<file path="config.mk">
export PLATFORM = asap7
export DESIGN_NAME = alu_muldiv
export DESIGN_NICKNAME = d
export VERILOG_FILES = /design/src/rtl/alu_muldiv.sv
export SDC_FILE = /design/constraint.sdc
export NUM_CORES = 1
export LEC_CHECK = 0
export ABC_AREA = 0
export ABC_CLOCK_PERIOD_IN_PS = 620
export BUFFER_PORTS_ARGS = -buffer_cell BUFx2_ASAP7_75t_R
export CAP_MARGIN = 20
export CORE_MARGIN = 2
export CORE_UTILIZATION = 45
export CORNER = BC
export DETAILED_ROUTE_END_ITERATION = 6
export HOLD_SLACK_MARGIN = 6.0
export PLACE_DENSITY_LB_ADDON = 0.12
export SLEW_MARGIN = 20
export SYNTH_ARGS = -nofsm -noshare
export SYNTH_HDL_FRONTEND = slang
export SYNTH_SLANG_ARGS = --single-unit
</file>
<file path="constraint.sdc">
# times in ps, capacitances in fF
create_clock -name clk -period 620 [get_ports clk]
set_input_delay 124 -clock clk [delete_from_list [all_inputs] [get_ports clk]]
set_output_delay 124 -clock clk [all_outputs]
set_load 2 [all_outputs]
</file>
<file path="src/rtl/alu_muldiv.sv">
`default_nettype none
// ============================================================================
// Module      : alu_muldiv
// Description : Multicycle execute unit. Base ALU ops finish in one cycle;
//               RV32M mul/div/rem run on an iterative shift-add / restoring
//               engine behind a start/done handshake. Optional build macro
//               MULDIV_EARLY_OUT_EN skips the engine for trivial operands.
// Revision    : 1.0 - initial release
// ============================================================================
module alu_muldiv #(
    parameter int XLEN   = 32,
    parameter int UNROLL = 1
) (
    input  logic            clk,
    input  logic            reset,
    input  logic            start,
    input  logic [3:0]      control,
    input  logic [XLEN-1:0] A,
    input  logic [XLEN-1:0] B,
    output logic            busy,
    output logic            done,
    output logic [XLEN-1:0] result,
    output logic            zero
);
    localparam int c_ITER  = XLEN / UNROLL;
    localparam int c_CNT_W = (c_ITER > 1) ? $clog2(c_ITER) : 1;
    localparam logic [c_CNT_W-1:0] c_LAST = c_CNT_W'(c_ITER - 1);
    localparam logic [XLEN-1:0]    c_MIN  = {1'b1, {(XLEN-1){1'b0}}};

    localparam logic [3:0] c_OP_AND    = 4'b0000;
    localparam logic [3:0] c_OP_OR     = 4'b0001;
    localparam logic [3:0] c_OP_ADD    = 4'b0010;
    localparam logic [3:0] c_OP_SUB    = 4'b0110;
    localparam logic [3:0] c_OP_MUL    = 4'b1000;
    localparam logic [3:0] c_OP_MULH   = 4'b1001;
    localparam logic [3:0] c_OP_MULHSU = 4'b1010;
    localparam logic [3:0] c_OP_MULHU  = 4'b1011;
    localparam logic [3:0] c_OP_DIV    = 4'b1100;
    localparam logic [3:0] c_OP_DIVU   = 4'b1101;
    localparam logic [3:0] c_OP_REM    = 4'b1110;
    localparam logic [3:0] c_OP_REMU   = 4'b1111;

    typedef enum logic [1:0] {
        S_IDLE = 2'd0,
        S_CALC = 2'd1,
        S_FIX  = 2'd2,
        S_DONE = 2'd3
    } state_t;

    state_t             r_state;
    logic               r_busy;
    logic               r_done;
    logic [XLEN-1:0]    r_result;
    logic               r_zero;
    logic [3:0]         r_op;
    logic               r_neg;
    logic               r_neg_a;
    logic [XLEN-1:0]    r_hi;
    logic [XLEN-1:0]    r_lo;
    logic [XLEN-1:0]    r_opb;
    logic [c_CNT_W-1:0] r_cnt;

    logic [XLEN-1:0]    w_base_res;
    logic               w_a_sgn;
    logic               w_b_sgn;
    logic [XLEN-1:0]    w_a_mag;
    logic [XLEN-1:0]    w_b_mag;
    logic               w_early;
    logic [XLEN-1:0]    w_early_res;
    logic [XLEN-1:0]    w_hi_nx;
    logic [XLEN-1:0]    w_lo_nx;
    logic [XLEN:0]      w_trial;
    logic [2*XLEN-1:0]  w_prod;
    logic [XLEN-1:0]    w_quo;
    logic [XLEN-1:0]    w_rem;
    logic [XLEN-1:0]    w_fix_res;

    always_comb begin
        w_base_res = '0;
        case (control)
            c_OP_AND: w_base_res = A & B;
            c_OP_OR:  w_base_res = A | B;
            c_OP_ADD: w_base_res = A + B;
            c_OP_SUB: w_base_res = A - B;
            default:  w_base_res = '0;
        endcase
    end

    // The engine works on magnitudes; MUL is taken as unsigned since its low half is sign-agnostic.
    assign w_a_sgn = A[XLEN-1] & ((control == c_OP_MULH) | (control == c_OP_MULHSU) |
                                  (control == c_OP_DIV)  | (control == c_OP_REM));
    assign w_b_sgn = B[XLEN-1] & ((control == c_OP_MULH) | (control == c_OP_DIV) |
                                  (control == c_OP_REM));
    assign w_a_mag = w_a_sgn ? -A : A;
    assign w_b_mag = w_b_sgn ? -B : B;

`ifdef MULDIV_EARLY_OUT_EN
    always_comb begin
        w_early     = 1'b0;
        w_early_res = '0;
        if (!control[2]) begin
            w_early = (A == '0) || (B == '0);
        end else if (B == '0) begin
            w_early     = 1'b1;
            w_early_res = control[1] ? A : '1;
        end else if (!control[0] && (A == c_MIN) && (B == '1)) begin
            w_early     = 1'b1;
            w_early_res = control[1] ? '0 : A;
        end
    end
`else
    assign w_early     = 1'b0;
    assign w_early_res = '0;
`endif

    // One engine step per unrolled bit: restoring divide shifts the dividend out of r_lo
    // into the remainder in r_hi; shift-add multiply shifts the product right through r_hi:r_lo.
    always_comb begin
        w_hi_nx = r_hi;
        w_lo_nx = r_lo;
        w_trial = '0;
        for (int i = 0; i < UNROLL; i++) begin
            if (r_op[2]) begin
                w_trial = {w_hi_nx, w_lo_nx[XLEN-1]};
                w_lo_nx = {w_lo_nx[XLEN-2:0], 1'b0};
                if (w_trial >= {1'b0, r_opb}) begin
                    w_trial    = w_trial - {1'b0, r_opb};
                    w_lo_nx[0] = 1'b1;
                end
                w_hi_nx = w_trial[XLEN-1:0];
            end else begin
                w_trial = {1'b0, w_hi_nx} + (w_lo_nx[0] ? {1'b0, r_opb} : {(XLEN+1){1'b0}});
                w_lo_nx = {w_trial[0], w_lo_nx[XLEN-1:1]};
                w_hi_nx = w_trial[XLEN:1];
            end
        end
    end

    assign w_prod = r_neg   ? -{r_hi, r_lo} : {r_hi, r_lo};
    assign w_quo  = r_neg   ? -r_lo : r_lo;
    assign w_rem  = r_neg_a ? -r_hi : r_hi;

    always_comb begin
        w_fix_res = '0;
        case (r_op)
            c_OP_MUL:                           w_fix_res = w_prod[XLEN-1:0];
            c_OP_MULH, c_OP_MULHSU, c_OP_MULHU: w_fix_res = w_prod[2*XLEN-1:XLEN];
            c_OP_DIV, c_OP_DIVU:                w_fix_res = w_quo;
            c_OP_REM, c_OP_REMU:                w_fix_res = w_rem;
            default:                            w_fix_res = '0;
        endcase
    end

    always_ff @(posedge clk) begin
        if (!reset) begin
            r_state  <= S_IDLE;
            r_busy   <= 1'b0;
            r_done   <= 1'b0;
            r_result <= '0;
            r_zero   <= 1'b1;
        end else begin
            r_done <= 1'b0;
            case (r_state)
                S_IDLE: begin
                    if (start) begin
                        r_busy <= 1'b1;
                        if (!control[3]) begin
                            r_result <= w_base_res;
                            r_zero   <= (w_base_res == '0);
                            r_done   <= 1'b1;
                            r_state  <= S_DONE;
                        end else if (w_early) begin
                            r_result <= w_early_res;
                            r_zero   <= (w_early_res == '0);
                            r_done   <= 1'b1;
                            r_state  <= S_DONE;
                        end else begin
                            r_op    <= control;
                            r_neg   <= (w_a_sgn ^ w_b_sgn) & (B != '0);
                            r_neg_a <= w_a_sgn;
                            r_hi    <= '0;
                            r_lo    <= w_a_mag;
                            r_opb   <= w_b_mag;
                            r_cnt   <= '0;
                            r_state <= S_CALC;
                        end
                    end
                end
                S_CALC: begin
                    r_hi  <= w_hi_nx;
                    r_lo  <= w_lo_nx;
                    r_cnt <= r_cnt + c_CNT_W'(1);
                    if (r_cnt == c_LAST) begin
                        r_state <= S_FIX;
                    end
                end
                S_FIX: begin
                    r_result <= w_fix_res;
                    r_zero   <= (w_fix_res == '0);
                    r_done   <= 1'b1;
                    r_state  <= S_DONE;
                end
                S_DONE: begin
                    r_busy  <= 1'b0;
                    r_state <= S_IDLE;
                end
                default: begin
                    r_busy  <= 1'b0;
                    r_state <= S_IDLE;
                end
            endcase
        end
    end

    assign busy   = r_busy;
    assign done   = r_done;
    assign result = r_result;
    assign zero   = r_zero;

endmodule
`default_nettype wire
</file>
* Word level (Yosys, flattened, before mapping) *
Cells that the tools add are included.

word-level totals
  word-level logic and storage cells = 109
  register bits = 143
  bits of input ports = 71

cells by class
  equality and inequality tests = 22
  multiplexer cells = 36
  bitwise operators = 11
  reduce and logical (&&, ||, !) cells = 17
  magnitude comparators = 1
  add/sub/neg operators = 10

operators with widths
  kind                count
  $mux 32             14
  $pmux 32 s4         2
  $pmux 32 s2         3
  $neg 32->32         4
  $logic_not 32->1    2
  $mux 64             1
  $neg 64->64         1
  $sub 32x32->32      2
  $add 32x32->33      1
  $ge 33x32->1        1
  $add 32x32->32      1
  $and 32x32->32      1
  $or 32x32->32       1
  $reduce_bool 32->1  1
  $eq 4x4->1 const B  4
  $eq 3x3->1 const B  4
  $mux 5              2
  $pmux 5 s2          1
  $ne 2x2->1 const B  4
  $pmux 2 s4          1
  $reduce_and 4->1    2
  $eq 3x2->1 const B  2
  $mux 1              6
  $mux 2              3
  other kinds (20)    33

* Logic depth before layout (Yosys ltp) *
Gate-level depths: netlist (run 1).

  depth after elaboration = 9
  mapped depth = 23

* Worst setup path before layout (run 1) *
No wires, ideal clock.

  path kind = input -> register
  start = input port control[0]
  end = register r_zero (netlist: zero)
  library setup time = 15.3 ps
  path slack = 21.8 ps
  stages = 21
  data arrival time = 583.0 ps
  cell sequence = BUFx2 -> OR4x1 -> BUFx2 -> BUFx2 -> BUFx2 -> BUFx2 -> AND2x2 -> XNOR2x2 -> FAx1 -> AO22x1 -> AND4x1 -> OA211x2 -> AO21x1 -> AO221x1 -> BUFx3 -> XOR2x2 -> AO32x1 -> OR4x1 -> OR5x1 -> OR4x1 -> AOI21x1

on the way
  word-level cells in the longest chain between the ends = 6
  elaborated cells between the ends (all ways) = 9
  those cells by class = 3 x eq/ne; 4 x mux; 2 x reduce/logical

ends and longest elaborated chain
  item                                      line  source
  from (decl)                               17    input logic [3:0] control,
  $eq 4x3->1, or another cell as far along  80    case (control)
  $pmux 32 s4 *                             80
  $logic_not 32->1 *                        169   r_zero <= (w_base_res == '0);
  $mux 1 *                                  167   if (!control[3]) begin
  $mux 1 *                                  165   if (start) begin
  $pmux 1 s2 *                              163   case (r_state)
  to (signal assigned)                      169
  to (signal assigned)                      174   r_zero <= (w_early_res == '0);
  to (signal assigned)                      199   r_zero <= (w_fix_res == '0);
  to (decl)                                 54    logic r_zero;

Mark *: on every way between the ends. The rest lies on a longest branch, timed or not. The select of a mux whose other input is x is not followed.
A chain may end at the register's enable or synchronous reset.

* Worst setup path in the final report (run 1) *
  start = register r_opb[0]
  end = register r_hi[0]

on the way
  word-level cells in the longest chain between the ends = 4
  elaborated cells between the ends (all ways) = 7
  those cells by class = 2 x add/sub; 1 x order compare; 4 x mux

ends and longest elaborated chain
  item                                       line      source
  from (decl)                                60        logic [XLEN-1:0] r_opb;
  from (signal assigned)                     183       r_opb <= w_b_mag;
  $mux 32, or another cell as far along      132       w_trial = {1'b0, w_hi_nx} + (w_lo_nx[0] ? {1'b0, r_opb} : {(XLEN+1){1'b0}});
  $add 32x32->33 or $mux 32 (tied branches)  132, 126
  $mux 32 *                                  123       if (r_op[2]) begin
  $pmux 32 s2 *                              163
  to (signal assigned)                       190       r_hi <= w_hi_nx;
  to (decl)                                  58        logic [XLEN-1:0] r_hi;

Mark *: on every way between the ends. The rest lies on a longest branch, timed or not.

==> results of run 1 <==
-- report_power, final --
group / leakage, nW / switching [mW] / internal, mW
combinational: 189 / 1.17 / 1.44
clock: 8.33 / 0.181 / 0.372
sequential: 22.4 / 0.270 / 0.527
total: 220 / 1.62 / 2.34
-- logic make-up after synthesis --
logic type	Yosys count
AOI/OAI and AO/OA	776
xor gates and xnor gates	312
adders and majority gates	89
buffers and inverters	427
DFF	143
and+or+nand+nor	877
-- stage by stage --
stage                     hold WS, ps  setup slack [ps]  utilization  cells  instance area, um^2
after floorplan                  45.0              21.8            -   2624                  296
after global placement           46.9              65.9        0.455   2747                  295
after detailed placement         48.0              62.2        0.455   2748                  296
after CTS                        48.3              90.2        0.468   2780                  304
after global routing             50.4              71.0        0.468   2780                  304
final                            47.9              91.6        0.468   2780                  304
-- final timing paths --
kind | from | end | slack (ps) | cells past startpoint
worst min-delay path | r_cnt[2]$_SDFFCE_PN0P_ | r_cnt[2]$_SDFFCE_PN0P_ | 48 | 1
worst min register to register | r_cnt[2]$_SDFFCE_PN0P_ | r_cnt[2]$_SDFFCE_PN0P_ | 48 | 1
worst max register to register | r_opb[0]$_DFFE_PP_ | r_hi[0]$_SDFFCE_PN0P_ | 92 | 19
worst max-delay path | r_opb[0]$_DFFE_PP_ | r_hi[0]$_SDFFCE_PN0P_ | 92 | 19
-- sequential cells by signal, indices dropped and copies added, names as in the netlist, 2 cells and up --
register / count
r_op: 3
result: 32
r_lo: 32
r_cnt: 5
r_state: 2
r_opb: 32
r_hi: 32
-- cell usage in the layout (no fill, tap or decap), types with 7 or more instances in the layout --
master,n
AND3x1,137
OAI21x1,43
AO32x1,54
BUFx16f,16
OR5x1,15
OR2x2,70
INVx1,187
AND2x2,220
OA31x2,8
AND5x1,17
OA211x2,84
NOR2x1,81
BUFx3,18
OR4x1,33
NOR3x1,10
AOI21x1,54
AO221x1,44
AO22x1,21
AOI211x1,7
OAI22x1,13
OA21x2,122
MAJx2,85
AND4x1,49
DFFHQNx1,141
XOR2x2,70
BUFx2,105
AO222x2,22
OR3x1,83
NAND2x1,153
AO21x1,276
XNOR2x2,241
-- routing by layer --
layer,wire (um),vias to the layer above,part of all wire
M4,893,191,0.10
M5,268,13,0.031
M6,28,0,0.0032
M1,-,9055,-
M7,0,-,0
M3,4130,1565,0.47
M2,3440,13600,0.39
-- worst max-delay path, stage by stage (launching register included) --
cell	delay, ps
DFFHQNx1	51
INVx1	22
AND2x2	21
FAx1	17
INVx1	15
FAx1	22
MAJx2	29
AO221x1	22
AND2x2	18
AO21x1	22
AO21x1	23
AO21x1	25
AO21x1	25
AO32x1	30
AO21x1	52
BUFx3	36
NAND2x1	11
XNOR2x2	26
OA21x2	17
OAI22x1	11
-- cell type report --
| type | count | area, um^2 | area share |
|---|---|---|---|
| Sequential cell | 143 | 41.7 | 0.137 |
| Multi-Input combinational cell | 2054 | 229 | 0.752 |
| Clock inverter | 6 | 0.758 | 0.00249 |
| Inverter | 187 | 8.18 | 0.0269 |
| Clock buffer | 26 | 7.87 | 0.0259 |
| Tap cell | 236 | 6.88 | 0.0226 |
| Timing Repair Buffer | 128 | 10.0 | 0.0330 |
==> impl_metrics.yaml, run 1 <==
route:
  antenna_violating_nets_post_route: 0
  vias_per_cell: 8.78
  route.vias.total: 24400
  drc: 0
  first_iter_violations: 669
  drt_first_pass_iters: 4
  wire_per_inst_um: 3.15
  finalWirelength_um: 8760
clocking:
  postCtsSetupBuffers: 0
  cts.htree.levels: 4
  clock_transition_time_at_the_flip_flop_clock_pins_of_the_worst_setup_and_hold_paths_ps: 11
  clk-insertion-delay-late_ps: 62
  cts_tree: "built"
  cts_hold_repair.buffers: 0
  cts-buffers-inserted: 17
  clock_path_buffers: 2
  clock_sinks: 143
  cts-root-buf: "BUFx8"
  post_cts_resized: 0
synthesis:
  synthCells: 2624
  yosys_warnings: 1
  yosysMostFrequentCell: "AO21x1"
  yosys-top-cells-count: "276 x AO21x1, 241 x XNOR2x2, 227 x BUFx2, 220 x AND2x2, 187 x INVx1"
  ys_top_cells_by_area: "DFFHQNx1 14%, XNOR2x2 13%, AO21x1 8.1%"
  async_reset_ff_frac: 0
  dominant_combinational_cell_family_by_area_after_synthesis: "compound AO/OA/AOI/OAI gates"
  net_count_of_the_mapped_netlist: 2699
  synthDistinctLibCells: 47
  ys_seq_area_frac: 0.141
  synth_adder_area_share: 0.0404
  syn_area_um2: 296
  share_of_yosys_cell_area_claimed_by_the_top_area_cell_type: 0.141
  synth-xor-area-share: 0.169
  synthSimpleGateAreaFrac: 0.270
  syn_avg_cell_area_um2: 0.113
  synth_compound_area_frac: 0.293
  cell_type_with_the_highest_aggregate_area_in_the_netlist: "DFFHQNx1"
  ys.flop_type: "DFFHQNx1"
  ys_seq_elements: 143
global_routing:
  grt_overflow_total: 0
  grtUsagem2: 0.271
  grt_use_m4: 0.0335
  globalRoutem3Util: 0.224
  grt_most_used_layer: "M2"
  vias_in_the_first_global_route: 21000
  grt_pass1_wl_um: 12800
  grt_use_total: 0.114
  grt_start_max_net_pins: 76
sta:
  report.final.slew_viol_count: 0
  finalCriticalPeriod_ps: 528
  worst-slew-pin-transition_ps: 275
  tcrit_tclk_final: 0.852
  report.final.hold_viol_count: 0
  rsz0062_at_grt: "false"
  final_setup_fails: 0
  max_frequency_ghz: 1.89
  skew_ps: 6.04
  slew-limit-headroom: 0.140
  setup_total_negative_slack_ps: 0
worst_setup_path:
  data_arrival_critical_path_ps: 574
  worst_setup_path_end_kind: "register"
  timing.critical_path.from_type: "register"
  critical_path_required_ps: 666
  worst-setup-path-type: "register to register"
  crit_fanout: 21
die:
  fp.coreArea_um2: 650
  boundaryPins: 106
  placementRows: 94
  start_util: 0.456
  floorplan.die.height_um: 29.7
  chipWidth_um: 29.7
  floorplan.die_area_um2: 880
power:
  power.ir.vdd_worst_uv: 4250
  static-leakage-power_nw: 220
  cellPowerDensity_nw_per_um2: 13000
  design_power_total_mw: 3.96
layout:
  final.fill_count: 3514
  nNetsFinal: 2606
  diodes: 0
  layout-area-overhead-vs-synth_pct: 2.64
  share_of_cells_above_drive_strength_1: 0.436
flow_run:
  timing.max_cap.violations: 0
placed_design:
  numPortBuffers: 105
  dpl.hpwl_um: 6920
  gp_routability_congestion: 0.617
run_status:
  status: "completed"
hold_path:
  holdCritPathClass: "register to register"
No activity file was read; power rests on OpenSTA's default activity.
==> run 2: changes to the inputs <==
- CORE_UTILIZATION: 45 -> 50
==> run 2 against run 1 <==
Net effect:
- count of clock-buffer cells in the layout decreased by 2
- clock power hardly changed
- critical path depth stayed put
- final area shrank 0.52%
- largest power group unchanged
- sequential share of layout area is 0.072 points higher
- combinational power hardly changed
- worst hold slack is essentially flat
- cell count fell by 2.1%
- critical path type unchanged
- critical endpoint is now r_hi[3]$_SDFFCE_PN0P_
- die area fell by 8.7%
- largest cell class unchanged
- highest routed layer unchanged
- fmax grew 2.1%
- utilization is 5.1 points higher
==> impl_metrics.yaml, run 2 (synthesis results as in run 1) <==
sta:
  setup_total_negative_slack_ps: 0
  worst-slew-pin-transition_ps: 225
  report.final.slew_viol_count: 0
  slew-limit-headroom: 0.298
  skew_ps: 6.43
  report.final.hold_viol_count: 0
  finalCriticalPeriod_ps: 518
  final_setup_fails: 0
  max_frequency_ghz: 1.93
  rsz0062_at_grt: "false"
  tcrit_tclk_final: 0.835
worst_setup_path:
  crit_path_cell_trace: "INVx1 > AND2x2 > FAx1 > INVx1 > FAx1 > MAJx2 > AO221x1 > AND2x2 > AO21x1 > AO21x1 > AO21x1 > AO21x1 > AO32x1 > AO21x1 > BUFx3 > AND2x2 > XNOR2x2 > OA211x2 > AO21x1"
  cpPeakStageDelay_ps: 50
  path_delay_family: "compound AO/OA/AOI/OAI gates"
  crit_fanout: 43
  timing.reg2reg.setup_slack_ps: 102
  timing.critical_path.from_type: "register"
  rr_worst_depth: 19
  worst_path_most_repeated_cell: "AO21x1"
  worst-setup-path-type: "register to register"
  cell_with_the_biggest_individual_delay_on_the_critical_path: "DFFHQNx1"
  critical_path_required_ps: 676
  data_arrival_critical_path_ps: 573
  worst_setup_path_end_kind: "register"
  number_of_buffer_and_inverter_instances_along_the_worst_setup_path: 3
  worst_path_depth: 19
power:
  power.share.sequential: 0.204
  power.ir.vdd_worst_uv: 4460
  internal-power_mw: 2.31
  netSwitchingFraction: 0.411
  power.net_switching_mw: 1.62
  combinationalPowerShare: 0.656
  power_frac_clock: 0.140
  cellPowerDensity_nw_per_um2: 13000
  static-leakage-power_nw: 219
route:
  first_iter_violations: 787
  vias_per_cell: 8.95
  routed.top_layer: "M6"
  route.m4.wl_um: 941
  drt_first_pass_iters: 4
  finalWirelength_um: 8360
  wire_per_inst_um: 3.07
  antenna_violating_nets_post_route: 0
  drc: 0
  route.layer.m2.wl_um: 3180
  route.m3.wl_um: 3950
  route.vias.total: 24400
run_status:
  status: "completed"
clocking:
  clock_sinks: 143
  clk-insertion-delay-late_ps: 63
  clock_transition_time_at_the_flip_flop_clock_pins_of_the_worst_setup_and_hold_paths_ps: 11
  clock_path_buffers: 2
  cts-buffers-inserted: 17
  post_cts_resized: 0
  cts.htree.levels: 4
  cts_hold_repair.buffers: 0
  postCtsSetupBuffers: 0
  cts-root-buf: "BUFx8"
  cts_tree: "built"
layout:
  layout_common_cells: "276 x AO21x1, 241 x XNOR2x2, 220 x AND2x2"
  nNetsFinal: 2607
  layout.cells.most_common: "AO21x1"
  layout-area-overhead-vs-synth_pct: 2.10
  diodes: 0
  share_of_cells_above_drive_strength_1: 0.436
  finalCoreUtilization: 0.520
placed_design:
  dpl.hpwl_um: 6680
  gp_routability_congestion: 0.622
  numPortBuffers: 105
die:
  boundaryPins: 106
  floorplan.die.height_um: 28.4
  chipWidth_um: 28.4
  placementRows: 89
  fp.coreArea_um2: 583
  floorplan.die_area_um2: 804
  start_util: 0.509
global_routing:
  vias_in_the_first_global_route: 20800
  grt_pass1_wl_um: 12200
  grt_start_max_net_pins: 61
  grt_overflow_total: 0
  grt_use_total: 0.121
flow_run:
  timing.max_cap.violations: 0
hold_path:
  hold_path_depth: 1
  holdCritPathClass: "register to register"
==> run 2: cell count changes in the layout (fill, tap and decap cells not counted) <==
cell,delta
BUFx12,-1
BUFx6f,-2
BUFx4f,-3
INVx3,-2
BUFx2,+2
INVx6,+4
INVx5,-1
BUFx3,+3
CKINVDCx6p67,+1
==> run 2: final timing paths <==
kind,start,endpoint
max,r_opb[0]$_DFFE_PP_,r_hi[3]$_SDFFCE_PN0P_
min,r_cnt[2]$_SDFFCE_PN0P_,r_cnt[2]$_SDFFCE_PN0P_
max reg2reg,r_opb[0]$_DFFE_PP_,r_hi[3]$_SDFFCE_PN0P_
min reg2reg,r_cnt[2]$_SDFFCE_PN0P_,r_cnt[2]$_SDFFCE_PN0P_
==> run 2: stage by stage <==
stage	total power [mW]	hold WS (ps)	setup slack (ps)	area, um^2	instances
2_1_floorplan	3.11	45.0	21.8	296	2624
4_1_cts	3.91	48.0	110	303	2723
3_5_place_dp	3.36	47.3	59.7	294	2691
5_1_grt	4.04	48.7	91.9	303	2723
3_3_place_gp	3.34	47.1	62.9	294	2690
6_report	3.93	48.0	102	303	2723
==> run 2: power by group through the flow <==
stage               Sequential, mW  Clock (mW)  Combinational, mW
finish                       0.801       0.551               2.58
detailed placement           0.807           0               2.55
global route                 0.813       0.563               2.66
global placement             0.805           0               2.54
CTS                          0.796       0.552               2.56
floorplan                    0.602           0               2.51
==> run 2: cell type report <==
type / count / area, um^2
fill: 3108 / 280
multi-input combinational: 2054 / 229
sequential: 143 / 41.7
timing repair buffer: 129 / 10.0
inverter: 187 / 8.18
clock buffer: 24 / 7.44
tap: 178 / 5.19
clock inverter: 8 / 1.33
==> run 2: worst reg2reg max path: stages, from the launching register on <==
cell,delay [ps]
DFFHQNx1,50
INVx1,22
AND2x2,21
FAx1,18
INVx1,15
FAx1,21
MAJx2,27
AO221x1,22
AND2x2,18
AO21x1,22
AO21x1,24
AO21x1,26
AO21x1,26
AO32x1,30
AO21x1,18
BUFx3,27
AND2x2,68
XNOR2x2,18
OA211x2,22
AO21x1,17
==> run 2: metal layers <==
layer | vias up | global-route usage
M7 | - | 0
M6 | 0 | 0
M5 | 8 | 0.0272
M4 | 187 | 0.0331
M3 | 1630 | 0.240
M2 | 13500 | 0.284
M1 | 9056 | -
